## config.mk

```make
export PLATFORM = ihp-sg13g2
export DESIGN_NAME = ticket_dispense_ctrl
export DESIGN_NICKNAME = d
export VERILOG_FILES = /design/src/rtl/vend_pkg.sv /design/src/rtl/coin_inventory.sv /design/src/rtl/ticket_dispense_ctrl.sv
export SDC_FILE = /design/constraint.sdc
export NUM_CORES = 1
export LEC_CHECK = 0
export ABC_AREA = 1
export ABC_CLOCK_PERIOD_IN_PS = 1360
export CORE_MARGIN = 30
export CORE_UTILIZATION = 55
export CTS_BUF_LIST = sg13g2_buf_8 sg13g2_buf_16
export DETAILED_ROUTE_END_ITERATION = 7
export DONT_BUFFER_PORTS = 1
export PLACE_DENSITY = 0.81
export SYNTH_ARGS = -nofsm -noshare
export SYNTH_HDL_FRONTEND = slang
export SYNTH_SLANG_ARGS = --single-unit
```

## constraint.sdc

```tcl
create_clock -name clk -period 1.36 [get_ports clk]
set_input_delay 0.136 -clock clk [delete_from_list [all_inputs] [get_ports clk]]
set_output_delay 0.136 -clock clk [all_outputs]
set_load 0.005 [all_outputs]
```

## src/rtl/vend_pkg.sv

```systemverilog
// rtl/vend_pkg.sv - shared codes, denominations, state and coin types for ticket vending
//
// Purpose: common definitions used by the ticket dispense controller and its
// coin inventory.
// Contents: ticket select codes, money denominations, dispense FSM state enum,
// coin denomination encoding and a helper mapping a coin to its value.
package vend_pkg;

  localparam logic [1:0] SEL_NONE      = 2'b00;
  localparam logic [1:0] SEL_HOWRAH    = 2'b01;
  localparam logic [1:0] SEL_MANIKARAN = 2'b10;
  localparam logic [1:0] SEL_ESPLANADE = 2'b11;

  localparam logic [4:0] M_5  = 5'd5;
  localparam logic [4:0] M_10 = 5'd10;
  localparam logic [4:0] M_20 = 5'd20;

  typedef enum logic [2:0] {
    IDLE,
    TICKET,
    PAY_SEL,
    PAY_WAIT,
    DONE,
    SHORT,
    FAULT
  } state_t;

  typedef enum logic {
    DEN_5  = 1'b0,
    DEN_10 = 1'b1
  } coin_den_t;

  function automatic logic [4:0] den_value(input coin_den_t den);
    return (den == DEN_10) ? M_10 : M_5;
  endfunction

endpackage

```

## src/rtl/coin_inventory.sv

```systemverilog
// rtl/coin_inventory.sv - saturating 5- and 10-unit coin counters for the hopper
//
// Purpose: tracks how many coins of each denomination remain in the hopper.
// Ports:
//   clk, rst            clock, asynchronous active-low reset (loads INIT values)
//   load                reload both counters to their INIT values
//   dec, dec_den        one coin of denomination dec_den was ejected
//   c5_cnt, c10_cnt     current inventory
//   c5_avail, c10_avail counter is non-zero
module coin_inventory
  import vend_pkg::*;
#(
  parameter int unsigned C5_INIT  = 20,
  parameter int unsigned C10_INIT = 20,
  parameter int unsigned CNT_W    = 8
) (
  input  logic             clk,
  input  logic             rst,
  input  logic             load,
  input  logic             dec,
  input  coin_den_t        dec_den,
  output logic [CNT_W-1:0] c5_cnt,
  output logic [CNT_W-1:0] c10_cnt,
  output logic             c5_avail,
  output logic             c10_avail
);

  always_ff @(posedge clk or negedge rst) begin
    if (!rst) begin
      c5_cnt  <= CNT_W'(C5_INIT);
      c10_cnt <= CNT_W'(C10_INIT);
    end else if (load) begin
      c5_cnt  <= CNT_W'(C5_INIT);
      c10_cnt <= CNT_W'(C10_INIT);
    end else if (dec) begin
      // An ejection reported against an empty counter holds at zero.
      if (dec_den == DEN_10) begin
        if (c10_cnt != '0) c10_cnt <= c10_cnt - CNT_W'(1);
      end else begin
        if (c5_cnt != '0) c5_cnt <= c5_cnt - CNT_W'(1);
      end
    end
  end

  assign c5_avail  = (c5_cnt != '0);
  assign c10_avail = (c10_cnt != '0);

endmodule

```

## src/rtl/ticket_dispense_ctrl.sv

```systemverilog
// rtl/ticket_dispense_ctrl.sv - prints a granted ticket, then pays change as 10/5 coins
//
// Purpose: downstream of the vending FSM; drives the printer and coin hopper
// handshakes, tracks coin inventory and flags short payment and ack timeouts.
// Ports:
//   clk, rst                       clock, asynchronous active-low reset
//   howrah, manikaran, esplanade   one-cycle ticket grants (priority in that order)
//   change                         change owed, sampled with the grant
//   refill                         reload inventory (IDLE only)
//   tkt_req, tkt_sel, tkt_ack      printer handshake and ticket code
//   coin_req, coin_den, coin_ack   hopper handshake (0 = 5-unit, 1 = 10-unit)
//   busy, done, short_pay, owed    status; owed holds the unpaid remainder
//   overrun                        grant seen while busy
//   fault                          sticky ack timeout, cleared only by reset
//   c5_cnt, c10_cnt                coin inventory
module ticket_dispense_ctrl
  import vend_pkg::*;
#(
  parameter int unsigned C5_INIT  = 20,
  parameter int unsigned C10_INIT = 20,
  parameter int unsigned CNT_W    = 8,
  parameter int unsigned TIMEOUT  = 1000
) (
  input  logic             clk,
  input  logic             rst,
  input  logic             howrah,
  input  logic             manikaran,
  input  logic             esplanade,
  input  logic [4:0]       change,
  input  logic             refill,
  output logic             tkt_req,
  output logic [1:0]       tkt_sel,
  input  logic             tkt_ack,
  output logic             coin_req,
  output logic             coin_den,
  input  logic             coin_ack,
  output logic             busy,
  output logic             done,
  output logic             short_pay,
  output logic [4:0]       owed,
  output logic             overrun,
  output logic             fault,
  output logic [CNT_W-1:0] c5_cnt,
  output logic [CNT_W-1:0] c10_cnt
);

  localparam int unsigned WD_W = $clog2(TIMEOUT + 1);

  state_t          state, state_nx;
  logic [4:0]      rem, rem_nx;
  logic [1:0]      sel_nx;
  logic [4:0]      owed_nx;
  coin_den_t       den, den_nx;
  logic [WD_W-1:0] wd_cnt;
  logic            grant, wd_expired, coin_taken, inv_load;
  logic            c5_avail, c10_avail;

  assign grant      = howrah | manikaran | esplanade;
  assign wd_expired = (wd_cnt == WD_W'(TIMEOUT - 1));
  assign coin_taken = (state == PAY_WAIT) && coin_ack;
  assign inv_load   = (state == IDLE) && refill;
  assign coin_den   = den;

  coin_inventory #(
    .C5_INIT (C5_INIT),
    .C10_INIT(C10_INIT),
    .CNT_W   (CNT_W)
  ) u_inv (
    .clk      (clk),
    .rst      (rst),
    .load     (inv_load),
    .dec      (coin_taken),
    .dec_den  (den),
    .c5_cnt   (c5_cnt),
    .c10_cnt  (c10_cnt),
    .c5_avail (c5_avail),
    .c10_avail(c10_avail)
  );

  always_comb begin
    state_nx = state;
    rem_nx   = rem;
    sel_nx   = tkt_sel;
    owed_nx  = owed;
    den_nx   = den;
    unique case (state)
      IDLE: begin
        if (grant) begin
          state_nx = TICKET;
          rem_nx   = change;
          owed_nx  = '0;
          if (howrah)         sel_nx = SEL_HOWRAH;
          else if (manikaran) sel_nx = SEL_MANIKARAN;
          else                sel_nx = SEL_ESPLANADE;
        end
      end
      TICKET: begin
        if (tkt_ack)         state_nx = PAY_SEL;
        else if (wd_expired) state_nx = FAULT;
      end
      PAY_SEL: begin
        // Greedy: largest coin first, falling back to 5s when 10s run out.
        if (rem == '0) begin
          state_nx = DONE;
        end else if (rem >= M_10 && c10_avail) begin
          den_nx   = DEN_10;
          state_nx = PAY_WAIT;
        end else if (rem >= M_5 && c5_avail) begin
          den_nx   = DEN_5;
          state_nx = PAY_WAIT;
        end else begin
          owed_nx  = rem;
          state_nx = SHORT;
        end
      end
      PAY_WAIT: begin
        if (coin_ack) begin
          rem_nx   = rem - den_value(den);
          state_nx = PAY_SEL;
        end else if (wd_expired) begin
          state_nx = FAULT;
        end
      end
      DONE:    state_nx = IDLE;
      SHORT:   state_nx = IDLE;
      FAULT:   state_nx = FAULT;
      default: state_nx = IDLE;
    endcase
  end

  // Outputs are registered from the next state so they line up with the state register.
  always_ff @(posedge clk or negedge rst) begin
    if (!rst) begin
      state     <= IDLE;
      rem       <= '0;
      tkt_sel   <= SEL_NONE;
      owed      <= '0;
      den       <= DEN_5;
      wd_cnt    <= '0;
      tkt_req   <= 1'b0;
      coin_req  <= 1'b0;
      busy      <= 1'b0;
      done      <= 1'b0;
      short_pay <= 1'b0;
      overrun   <= 1'b0;
      fault     <= 1'b0;
    end else begin
      state     <= state_nx;
      rem       <= rem_nx;
      tkt_sel   <= sel_nx;
      owed      <= owed_nx;
      den       <= den_nx;
      if (state_nx != state)
        wd_cnt <= '0;
      else if (state == TICKET || state == PAY_WAIT)
        wd_cnt <= wd_cnt + WD_W'(1);
      tkt_req   <= (state_nx == TICKET);
      coin_req  <= (state_nx == PAY_WAIT);
      busy      <= (state_nx != IDLE);
      done      <= (state_nx == DONE);
      short_pay <= (state_nx == SHORT);
      fault     <= (state_nx == FAULT);
      overrun   <= grant && (state != IDLE);
    end
  end

endmodule

```

-- Word level (Yosys, flattened, before mapping)
Index checks and enable logic that the tools add are counted.
- bits in registers: 49
- bits of input ports: 13
- output and inout port bits: 31
- logic and storage cells: 98
- add/subtract/negate cells: 4
- magnitude comparators: 2
- eq/ne operators: 17
- multiplexer cells: 31
- bitwise operators: 3
- reductions and logical operators: 26
- operators by type and width (cell ; number):
    2-to-1 mux 8 bit ; 8
    2-to-1 mux 5 bit ; 6
    2-to-1 mux 3 bit ; 7
    2-to-1 mux 10 bit ; 2
    one-hot mux 5 bit (2 select lines) ; 2
    nonzero test 2 bit ; 8
    nonzero test 8 bit ; 2
    subtractor 8 x 1 -> 8 bit (second input constant) ; 2
    one-hot mux 3 bit (5 select lines) ; 1
    equality test 3 bit (second input constant) ; 4
    AND reduction 3 bit ; 4
    adder 10 x 1 -> 10 bit (second input constant) ; 1
    equality test 10 bit (second input constant) ; 1
    != test 2 bit (second input constant) ; 5
    equality test 3 x 2 -> 1 bit (second input constant) ; 3
    equality test 3 x 1 -> 1 bit (second input constant) ; 2
    nonzero test 3 bit ; 2
    greater-or-equal comparator 5 x 3 -> 1 bit (second input constant) ; 1
    greater-or-equal comparator 5 x 4 -> 1 bit (second input constant) ; 1
    logical AND 1 bit ; 5
    zero test 5 bit ; 1
    AND reduction 5 bit ; 1
    subtractor 5 x 4 -> 5 bit ; 1
    2-to-1 mux 4 bit ; 1
    9 further kinds ; 12

-- Longest topological paths before layout
Gate-level depths: netlist of the first run.
- word-level depth: 8
- gate-level depth with buffers: 12
- mapped depth without buffers: 11

-- Hierarchy
From an unflattened synthesis of the first run, not the netlist that was laid out.
- cell total of the unflattened synthesis: 313
- area total of the unflattened synthesis: 4681.0 µm²
- modules (own cells, without submodules) (module ; times used ; cells an instance ; area an instance (µm²)):
    ticket_dispense_ctrl ; 1 ; 200 ; 3048.0
    coin_inventory ; 1 ; 113 ; 1633.0

-- Least setup slack after synthesis of the first run
Ideal clock, no wire load.
- kind: register to register
- from: reg state[0]
- to: reg u_inv.c10_cnt[5]
- setup time: 0.122 ns
- arrival: 1.143 ns
- data required time: 1.238 ns
- setup slack: 0.095 ns
- cell stages (with the launch flop): 11
- period minus slack after synthesis: 1.265 ns
- path through: dfrbpq_1 -> inv_4 -> nor2_2 -> nand2_2 -> inv_4 -> nand2_2 -> inv_2 -> nand3_1 -> nor2_1 -> xnor2_1 -> nor2_1
- cells in the longest elaborated chain, start to end: 4
- elaborated cells between the ends (all ways): 9
- classes of those cells: eq/ne (1); mux (1); reduce/logical (7)
- RTL lines (what ; line ; RTL):
    start: declaration ; ticket_dispense_ctrl.sv:49 ; state_t state, state_nx;
    start signal: assignment ; ticket_dispense_ctrl.sv:148 ; state <= state_nx;
    equality test 3 x 2 -> 1 bit or zero test 3 bit (tied branches) ; ticket_dispense_ctrl.sv:60, ticket_dispense_ctrl.sv:61 ;
    logical AND 1 bit (on tied branches) ; ticket_dispense_ctrl.sv:60, ticket_dispense_ctrl.sv:61 ;
    nonzero test 2 bit (no source line) ; n/a ;
    AND reduction 3 bit (no source line) ; n/a ;
    end signal: assignment ; coin_inventory.sv:31 ; c10_cnt <= CNT_W'(C10_INIT);
    end signal: assignment ; coin_inventory.sv:34 ; c10_cnt <= CNT_W'(C10_INIT);
    end signal: assignment ; coin_inventory.sv:38 ; if (c10_cnt != '0) c10_cnt <= c10_cnt - CNT_W'(1);
    end: declaration ; coin_inventory.sv:23 ; output logic [CNT_W-1:0] c10_cnt,
Several ways; a longest one is shown, not always the timed one.
A chain may end at the register's enable or synchronous reset.

-- Worst setup path in the final report of the first run
- from: reg state[0]
- to: reg wd_cnt[6]
- cells in the longest elaborated chain, start to end: 5
- elaborated cells between the ends (all ways): 14
- classes of those cells: eq/ne (5); mux (6); reduce/logical (3)
- RTL lines (what ; line ; RTL):
    2-to-1 mux 3 bit ; ticket_dispense_ctrl.sv:99, ticket_dispense_ctrl.sv:120 ;
    2-to-1 mux 3 bit (on tied branches) ; ticket_dispense_ctrl.sv:117, ticket_dispense_ctrl.sv:98 ;
    one-hot mux 3 bit (5 select lines) ; ticket_dispense_ctrl.sv:86 ; unique case (state)
    != test 3 bit ; ticket_dispense_ctrl.sv:153 ; if (state_nx != state)
    2-to-1 mux 10 bit or nonzero test 2 bit (tied branches) ; n/a ;
    end signal: assignment ; ticket_dispense_ctrl.sv:156 ; wd_cnt <= wd_cnt + WD_W'(1);
    end: declaration ; ticket_dispense_ctrl.sv:54 ; logic [WD_W-1:0] wd_cnt;
Several ways; a longest one is shown, not always the timed one.

==> results of run 1 <==
==> Yosys cell counts <==
library cell / instances / area share, %
nor2_2: 2 / 0.49
nand2_1: 43 / 7.1
nand2_2: 5 / 1.2
a21oi_1: 21 / 4.3
nor2b_1: 4 / 0.82
inv_2: 3 / 0.49
nand2b_1: 7 / 1.4
a221oi_1: 1 / 0.33
xnor2_1: 6 / 2.0
nand3_1: 10 / 2.1
inv_4: 2 / 0.49
buf_4: 2 / 0.66
a22oi_1: 3 / 0.74
o21ai_1: 25 / 5.1
or2_1: 2 / 0.41
inv_1: 35 / 4.3
nor3_2: 2 / 0.74
nor3_1: 19 / 3.9
nor2_1: 33 / 5.4
xor2_1: 3 / 0.98
and3_1: 3 / 0.86
dfrbpq_1: 49 / 54
nand3b_1: 3 / 0.86
nand4_1: 2 / 0.49
a21o_1: 2 / 0.57
==> power groups by stage <==
stage | clock network, uW | registers, uW | logic [uW]
2_1_floorplan | 0 | 2690 | 941
3_3_place_gp | 0 | 2760 | 1230
3_5_place_dp | 0 | 2770 | 1280
4_1_cts | 869 | 2750 | 1290
5_1_grt | 911 | 2790 | 1500
6_report | 851 | 2740 | 1330
==> metal layers <==
layer,part of all wire (%),global-route usage [%]
Metal2,56,12.4
Metal3,43,7.77
Metal4,0.89,0
Metal5,0,0
==> cell type report <==
type,count,area [um^2]
flip-flops and latches,49,2400
fillers,407,2940
clock buffers,9,212
inverters,40,234
clock inverters,7,38.1
multi-input cells,196,1790
repair buffers,18,142
==> layout by cell type (no fill, tap or decap), drive strengths merged <==
master and n:
dfrbpq 49, nand2 48, inv 47, nor2 35, buf 27, o21ai 25
a21oi 21, nor3 21, nand3 10, nand2b 7, xnor2 6, nor2b 4
nand3b 3, xor2 3, a22oi 3, and3 3, a21o 2, nand4 2
or2 2, a221oi 1
==> how the worst max path moves through the flow <==
stage	endpoint	slack [ns]	cells after the start
finish	wd_cnt[6]$_DFFE_PN0P_	0.1	10
global route	wd_cnt[8]$_DFFE_PN0P_	0.002	8
CTS	wd_cnt[6]$_DFFE_PN0P_	0.02	11
detailed placement	u_inv.c10_cnt[1]$_DFFE_PN0P_	0.04	11
global placement	u_inv.c10_cnt[5]$_DFFE_PN0P_	0.11	10
floorplan	u_inv.c10_cnt[5]$_DFFE_PN0P_	0.09	10
==> stage by stage <==
step / setup WS, ns / hold slack (ns) / total power, uW
2_1_floorplan: 0.0947 / 0.210 / 3630
3_3_place_gp: 0.109 / 0.215 / 3980
3_5_place_dp: 0.0382 / 0.214 / 4040
4_1_cts: 0.0151 / 0.0282 / 4910
5_1_grt: 0.00228 / 0.0291 / 5190
6_report: 0.0993 / 0.0375 / 4920
==> worst max-delay path, cell delays in order, from the launching register on <==
cell	delay, ns
dfrbpq_2	0.24
inv_4	0.04
nor2_2	0.06
nand2_2	0.10
nor2_1	0.08
nor2_1	0.06
nand3b_1	0.15
a21oi_2	0.10
nand2_2	0.09
buf_2	0.12
nor3_1	0.09
==> state kept, by name, indices dropped and copies added (netlist names) <==
name           cells
rem                5
owed               5
u_inv.c5_cnt       8
overrun            1
state              3
wd_cnt            10
coin_req           1
tkt_sel            2
done               1
short_pay          1
tkt_req            1
coin_den           1
u_inv.c10_cnt      8
busy               1
fault              1
==> logic make-up after synthesis <==
family	synth area share [%]
xor+xnor	2.95
flops	54.3
simple gates	25.8
buf+inv	5.95
compound gates	11.1
==> what timing repair did <==
action                     in CTS  in global routing
resized for setup               0                  9
setup endpoints to repair       0                 16
hold endpoints to repair        0                  0
setup buffers                   0                  4
==> impl_metrics.yaml, run 1 <==
routing:
  drt-total-wl_mm: 7.90
  drt_first_iter_violations: 89
  wl_metal2_mm: 4.40
  viasPerCell: 6.04
  drc_errors: 0
  wl_per_cell_um: 24.8
  drt_pass1_iterations: 4
  via_count: 1927
  wl_metal4_um: 70
  ant_nets: 0
  routed-wl-metal3_mm: 3.43
timing:
  fmax_mhz: 793
  skew_ns: 0.00411
  fin_tns_setup_ns: 0
  period_minus_slack_ns: 1.26
  slew_headroom_pct: 89.4
  rsz0062_at_grt: "false"
  hold_viol: 0
  slew_viol_final: 0
  worstMarginPinSlew_ns: 0.266
  setup_viol: 0
  fanout_violations: 0
  min_period_over_period_pct: 92.7
hold_path:
  holdPathEnd: "tkt_sel[0]$_DFFE_PN0P_"
  hold_path.class: "input port to register"
  holdCritStartpoint: "manikaran"
  hold_depth: 1
finish:
  antenna_cells: 0
  area_growth_pct: 8.94
  fin_area_um2: 4820
  finalNonFillerCells: 319
  final_nets: 327
  fin_util_pct: 62.1
  drive_above_1_share_pct: 10.7
setup_path:
  worstSetupEndpointType: "register"
  crit_start: "state[0]$_DFF_PN0_"
  reg2reg_slack_ns: 0.1
  r2r-start: "state[0]$_DFF_PN0_"
  worstPathRequired_ns: 1.40
  reg2reg_to: "wd_cnt[6]$_DFFE_PN0P_"
  start_kind: "register"
  crit_arrival_ns: 1.30
  reg2reg_depth: 10
  critical_path_class: "register to register"
  path_max_fanout: 7
pwr:
  internal_power_uw: 3480
  ir_drop_v: 0.0126
  p_leak_uw: 0.207
  p_comb_share_pct: 27.0
  power_density_nw_per_um2: 1020
  swShare_pct: 29.2
  p_seq_share_pct: 55.7
  pwr-share-clk_pct: 17.3
  switchingPower_uw: 1440
cts:
  numCtsBuffers: 9
  root_buffer: "buf_8"
  clock_latency_ns: 0.17
  cts.path.max_buffers: 2
  htree_levels: 3
  tritoncts: "done"
  cts-hold-fix-buffers: 0
  clock_sinks: 49
  clkTransAtPathRegs_ns: 0.03
yosys:
  ys_ff_latch: 49
  synth_warnings: 1
  syn_area_per_cell_um2: 15.4
  ys_seq_area_share_pct: 54.3
  ys_types: 25
  synth_fp_nets: 300
  synth_area_um2: 4420
  postSynthCellCount: 287
floorplanning:
  die_y_um: 150
  die-area_um2: 22400
  taps: 0
  initial_core_util_pct: 57.0
  core_area_um2: 7760
  die_x_um: 150
  rows: 23
  io_pins: 44
global_routing:
  track_usage_pct: 4.92
  grt_max_degree: 50
  grt_pass1_wl_mm: 12.2
  antenna_found_initial: 0
  grt_overflow: 0
  grt_pass1_vias: 1933
placed_design:
  placement.io_buffers: 0
  dpl.cell_count: 299
  hpwl_mm: 6.25
  gp_congestion: 0.494
  place_area_um2: 4500
job:
  drv_cap: 0
outcome:
  outcome: "complete, no violations"
No activity file was read; power rests on OpenSTA's default activity.
==> inputs of run 2 (changes only) <==
ABC_CLOCK_PERIOD_IN_PS = 1400   (was 1360)
CORE_UTILIZATION = 60   (was 55)
PLACE_DENSITY = 0.83   (was 0.81)
clock period = 1.4 ns   (was 1.36 ns; I/O delays follow)
==> run 2 against run 1 <==
Effect of this change: sequential power shrank 3%; cell count is 1.9% lower; highest routed layer unchanged; core utilization increased by 5.0 points; largest power group unchanged; sequential cell count unchanged; die area decreased by 5.0%; combinational power fell by 5%.
==> impl_metrics.yaml, run 2 (synthesized netlist as in run 1, its figures left out) <==
setup_path:
  reg2reg_depth: 8
  crit_arrival_ns: 1.36
  r2r-start: "state[1]$_DFF_PN0_"
  path_max_fanout: 8
  reg2reg_to: "wd_cnt[4]$_DFFE_PN0P_"
  worstSetupEndpointType: "register"
  worstPathRequired_ns: 1.46
  start_kind: "register"
  reg2reg_slack_ns: 0.09
  critical_path_class: "register to register"
floorplanning:
  io_pins: 44
  initial_core_util_pct: 62.3
  die_y_um: 146
  die-area_um2: 21300
  taps: 0
  die_x_um: 146
  core_area_um2: 7110
  rows: 22
routing:
  highest_layer: "Metal4"
  drt_pass1_iterations: 4
  ant_nets: 0
  viasPerCell: 6.14
  drc_errors: 0
  routed-wl-metal3_mm: 3.55
  drt-total-wl_mm: 7.89
  wl_per_cell_um: 25.2
  wl_metal2_mm: 4.19
  via_count: 1922
  wl_metal4_um: 143
  drt_first_iter_violations: 150
finish:
  drive_above_1_share_pct: 10.5
  final_common_cell: "dfrbpq_1"
  antenna_cells: 0
  fin_util_pct: 67.1
  finalNonFillerCells: 313
  fillers: 322
  regMostFlops: "wd_cnt"
  biggestRegsByFlops: "wd_cnt x10, u_inv.c10_cnt x8, u_inv.c5_cnt x8"
  area_growth_pct: 7.75
  largest_register_ffs: 10
  layout_common_cells: "dfrbpq_1, inv_1, nand2_1"
  final_nets: 321
timing:
  fin_hold_ws_ns: 0.0381
  slew_viol_final: 0
  hold_viol: 0
  min_period_over_period_pct: 93.3
  fanout_violations: 0
  skew_ns: 0.00354
  fmax_mhz: 766
  period_minus_slack_ns: 1.31
  slew_headroom_pct: 88.5
  worstMarginPinSlew_ns: 0.288
  setup_viol: 0
global_routing:
  grt_pass1_wl_mm: 12.4
  grt_max_degree: 50
  grt_overflow: 0
  track_usage_pct: 5.19
  antenna_found_initial: 0
  grt_pass1_vias: 1963
pwr:
  power_density_nw_per_um2: 997
  p_comb_share_pct: 26.5
  swShare_pct: 29.2
  p_seq_share_pct: 56.0
  p_leak_uw: 0.176
  switchingPower_uw: 1380
  internal_power_uw: 3370
  ir_drop_v: 0.0238
  pwr-share-clk_pct: 17.6
job:
  drv_cap: 0
placed_design:
  hpwl_mm: 6.06
  dpl.cell_count: 296
  placement.io_buffers: 0
  gp_congestion: 0.516
hold_path:
  holdCritStartpoint: "manikaran"
  hold_path.class: "input port to register"
  hold_depth: 1
  holdPathEnd: "tkt_sel[0]$_DFFE_PN0P_"
cts:
  root_buffer: "buf_8"
  htree_levels: 3
  clock_sinks: 49
  cts.path.max_buffers: 2
  clock_latency_ns: 0.18
  tritoncts: "done"
  numCtsBuffers: 9
  clkTransAtPathRegs_ns: 0.03
outcome:
  outcome: "complete, no violations"
[run 2: cell types whose count changed in the layout (fill, tap and decap cells not counted), sizes merged]
cell  change
buf       -6
[run 2: worst max-delay path by stage]
stage,startpoint,end,slack (ns),cells after the start
CTS,state[0]$_DFF_PN0_,wd_cnt[4]$_DFFE_PN0P_,0.07,8
finish,state[1]$_DFF_PN0_,wd_cnt[4]$_DFFE_PN0P_,0.09,8
detailed placement,state[0]$_DFF_PN0_,u_inv.c10_cnt[1]$_DFFE_PN0P_,0.09,11
global route,state[1]$_DFF_PN0_,wd_cnt[4]$_DFFE_PN0P_,-0.01,8
floorplan,state[0]$_DFF_PN0_,u_inv.c10_cnt[5]$_DFFE_PN0P_,0.13,10
global placement,state[0]$_DFF_PN0_,u_inv.c10_cnt[1]$_DFFE_PN0P_,0.1,11
[run 2: what timing repair did]
action                                  4_1_cts  5_1_grt
resized for setup                             0        8
setup buffers                                 0        1
hold buffers                                  0        0
endpoints found under the setup margin        0       13
[run 2: power groups by stage]
stage	logic, uW	clock network (uW)	registers (uW)
6_report	1260	835	2660
5_1_grt	1420	894	2710
4_1_cts	1230	845	2670
3_5_place_dp	1220	0	2690
3_3_place_gp	1180	0	2680
2_1_floorplan	914	0	2610
[run 2: worst max-delay path, stage by stage, from the launching register on]
cell      delay [ns]
dfrbpq_1        0.24
inv_1           0.08
nor3_1          0.25
nand3_1         0.19
nand2_2         0.07
nor2b_1         0.04
nor2b_1         0.11
buf_2           0.15
nor3_1          0.06
[run 2: layer usage]
metal | vias to the layer above | global-route usage [%]
Metal3 | 37 | 8.11
Metal1 | 1023 | -
Metal5 | - | 0
Metal4 | 0 | 0
Metal2 | 862 | 13.2
[run 2: metrics by stage]
| step | total power, uW | setup WS [ns] | TNS [ns] | cell area, um^2 |
|---|---|---|---|---|
| 2_1_floorplan | 3520 | 0.135 | 0 | 4420 |
| 3_3_place_gp | 3860 | 0.0967 | 0 | 4480 |
| 3_5_place_dp | 3900 | 0.0908 | 0 | 4480 |
| 4_1_cts | 4740 | 0.0654 | 0 | 4730 |
| 5_1_grt | 5020 | -0.0139 | -0.0342 | 4770 |
| 6_report | 4750 | 0.0945 | 0 | 4770 |
[run 2: cell type report]
| cell class | instances | area [um^2] | area share [%] |
|---|---|---|---|
| Clock inverter | 7 | 38.1 | 0.799 |
| Inverter | 40 | 234 | 4.91 |
| Timing Repair Buffer | 12 | 98.0 | 2.06 |
| Clock buffer | 9 | 212 | 4.45 |
| Multi-Input combinational cell | 196 | 1780 | 37.4 |
| Sequential cell | 49 | 2400 | 50.4 |
==> inputs of run 3 (changes only) <==
PLACE_DENSITY = 0.84   (was 0.83)
==> run 3 against run 2 <==
Effect of this change: sequential cell count did not move; die area did not move; hold slack improved by 0.0039 ns; non-clock buffer count rose by 1.
==> impl_metrics.yaml, run 3 (synthesized netlist as in run 1, its figures left out) <==
cts:
  clock_latency_ns: 0.18
  tritoncts: "done"
  root_buffer: "buf_8"
  cts.path.max_buffers: 2
  htree_levels: 3
  clkTransAtPathRegs_ns: 0.03
  clock_sinks: 49
  numCtsBuffers: 9
setup_path:
  start_kind: "register"
  path_max_fanout: 7
  path_buf_inv: 4
  crit_arrival_ns: 1.33
  worstSetupEndpointType: "register"
  slowest_stage: "dfrbpq_2"
  critical_path_class: "register to register"
  worstPathRequired_ns: 1.45
  cp_cell_sequence: "inv_4 > nor2_2 > nand2_2 > inv_4 > nand2_2 > inv_2 > nand3_1 > inv_2 > nand2b_1 > a22oi_1 > nor2_1"
  cp_slowest_stage_delay_ns: 0.23
  critical-path-top-delay-family: "simple AND/OR/NAND/NOR gates"
finish:
  antenna_cells: 0
  biggestRegsByFlops: "wd_cnt x10, u_inv.c10_cnt x8, u_inv.c5_cnt x8"
  drive_above_1_share_pct: 9.87
  largest_register_ffs: 10
  final_nets: 322
  layout_common_cells: "dfrbpq_1, inv_1, nand2_1"
  regMostFlops: "wd_cnt"
  final_common_cell: "dfrbpq_1"
  fillers: 340
  finalNonFillerCells: 314
  area_growth_pct: 7.63
timing:
  setup_viol: 0
  fanout_violations: 0
  skew_ns: 0.00370
  hold_viol: 0
  fin_hold_ws_ns: 0.0420
  rsz0062_at_grt: "false"
  fin_ws_ns: 0.117
  slew_viol_final: 0
  fmax_mhz: 780
  period_minus_slack_ns: 1.28
  min_period_over_period_pct: 91.6
  fin_tns_setup_ns: 0
  worstMarginPinSlew_ns: 0.277
  slew_headroom_pct: 88.9
pwr:
  power_density_nw_per_um2: 1010
  power_uw: 4790
  ir_drop_v: 0.0100
  p_leak_uw: 0.171
placed_design:
  dpl_worst_slack_ns: 0.0565
  placement.io_buffers: 0
  gp_congestion: 0.490
  dpl.cell_count: 295
  hpwl_mm: 6.19
floorplanning:
  rows: 22
  die-area_um2: 21300
  taps: 0
  core_area_um2: 7110
  die_y_um: 146
  io_pins: 44
  initial_core_util_pct: 62.3
  die_x_um: 146
routing:
  drc_errors: 0
  via_count: 1918
  drt_first_iter_violations: 88
  drt_pass1_iterations: 4
  routed-wl-metal3_mm: 3.25
  ant_nets: 0
  wl_per_cell_um: 25.3
  wl_metal2_mm: 4.39
  wl_metal4_um: 292
  viasPerCell: 6.11
  drt-total-wl_mm: 7.94
global_routing:
  grt_overflow: 0
  grt_max_degree: 50
  grt_pass1_vias: 1857
  grt_pass1_wl_mm: 12.1
  track_usage_pct: 5.06
  antenna_found_initial: 0
job:
  drv_cap: 0
outcome:
  outcome: "complete, no violations"
hold_path:
  hold_path.class: "input port to register"
run 3: layout make-up:
type                            count  area (um^2)  share of cell area (%)
Multi-Input combinational cell    196         1770                    37.3
Sequential cell                    49         2400                    50.5
Timing Repair Buffer               13         99.8                    2.10
Clock buffer                        9          212                    4.46
Clock inverter                      7         38.1                   0.800
Inverter                           40          234                    4.92
run 3: per-layer routing:
metal	vias up	track usage [%]	part of all wire, %
Metal5	-	0	0.038
Metal4	2	0.147	3.7
Metal2	845	13.5	55
Metal1	1024	-	-
Metal3	47	7.33	41
run 3: power by group:
| group | switching, uW | internal, uW |
|---|---|---|
| logic | 820 | 453 |
| registers | 233 | 2440 |
| clock network | 355 | 488 |
run 3: metrics by stage:
stage	area, um^2	utilization, %
finish	4760	67.0
global placement	4470	62.9
floorplan	4420	-
detailed placement	4470	62.9
global route	4760	67.0
CTS	4720	66.4
run 3: final timing paths:
| check | from | endpoint | slack (ns) | cells after the start |
|---|---|---|---|---|
| worst min register to register | u_inv.c10_cnt[7]$_DFFE_PN0P_ | u_inv.c10_cnt[7]$_DFFE_PN0P_ | 0.31 | 2 |
| worst max register to register | state[0]$_DFF_PN0_ | u_inv.c10_cnt[1]$_DFFE_PN0P_ | 0.12 | 11 |
| worst min-delay path | manikaran | tkt_sel[0]$_DFFE_PN0P_ | 0.04 | 1 |
| worst max-delay path | state[0]$_DFF_PN0_ | u_inv.c10_cnt[1]$_DFFE_PN0P_ | 0.12 | 11 |
| max in group asynchronous | rst | u_inv.c10_cnt[6]$_DFFE_PN0P_ | 1.29 | 0 |
| min in group asynchronous | rst | rem[0]$_DFFE_PN0P_ | 0.06 | 0 |
run 3: worst register-to-register path, stage by stage, from the launching register on:
cell	delay, ns
dfrbpq_2	0.23
inv_4	0.03
nor2_2	0.06
nand2_2	0.09
inv_4	0.06
nand2_2	0.06
inv_2	0.03
nand3_1	0.20
inv_2	0.10
nand2b_1	0.09
a22oi_1	0.11
nor2_1	0.07
run 3: repair_timing:
action                                  in CTS  in global routing
hold buffers                                 0                  0
setup buffers                                0                  3
endpoints found under the setup margin       0                 15
resized for setup                            0                  7
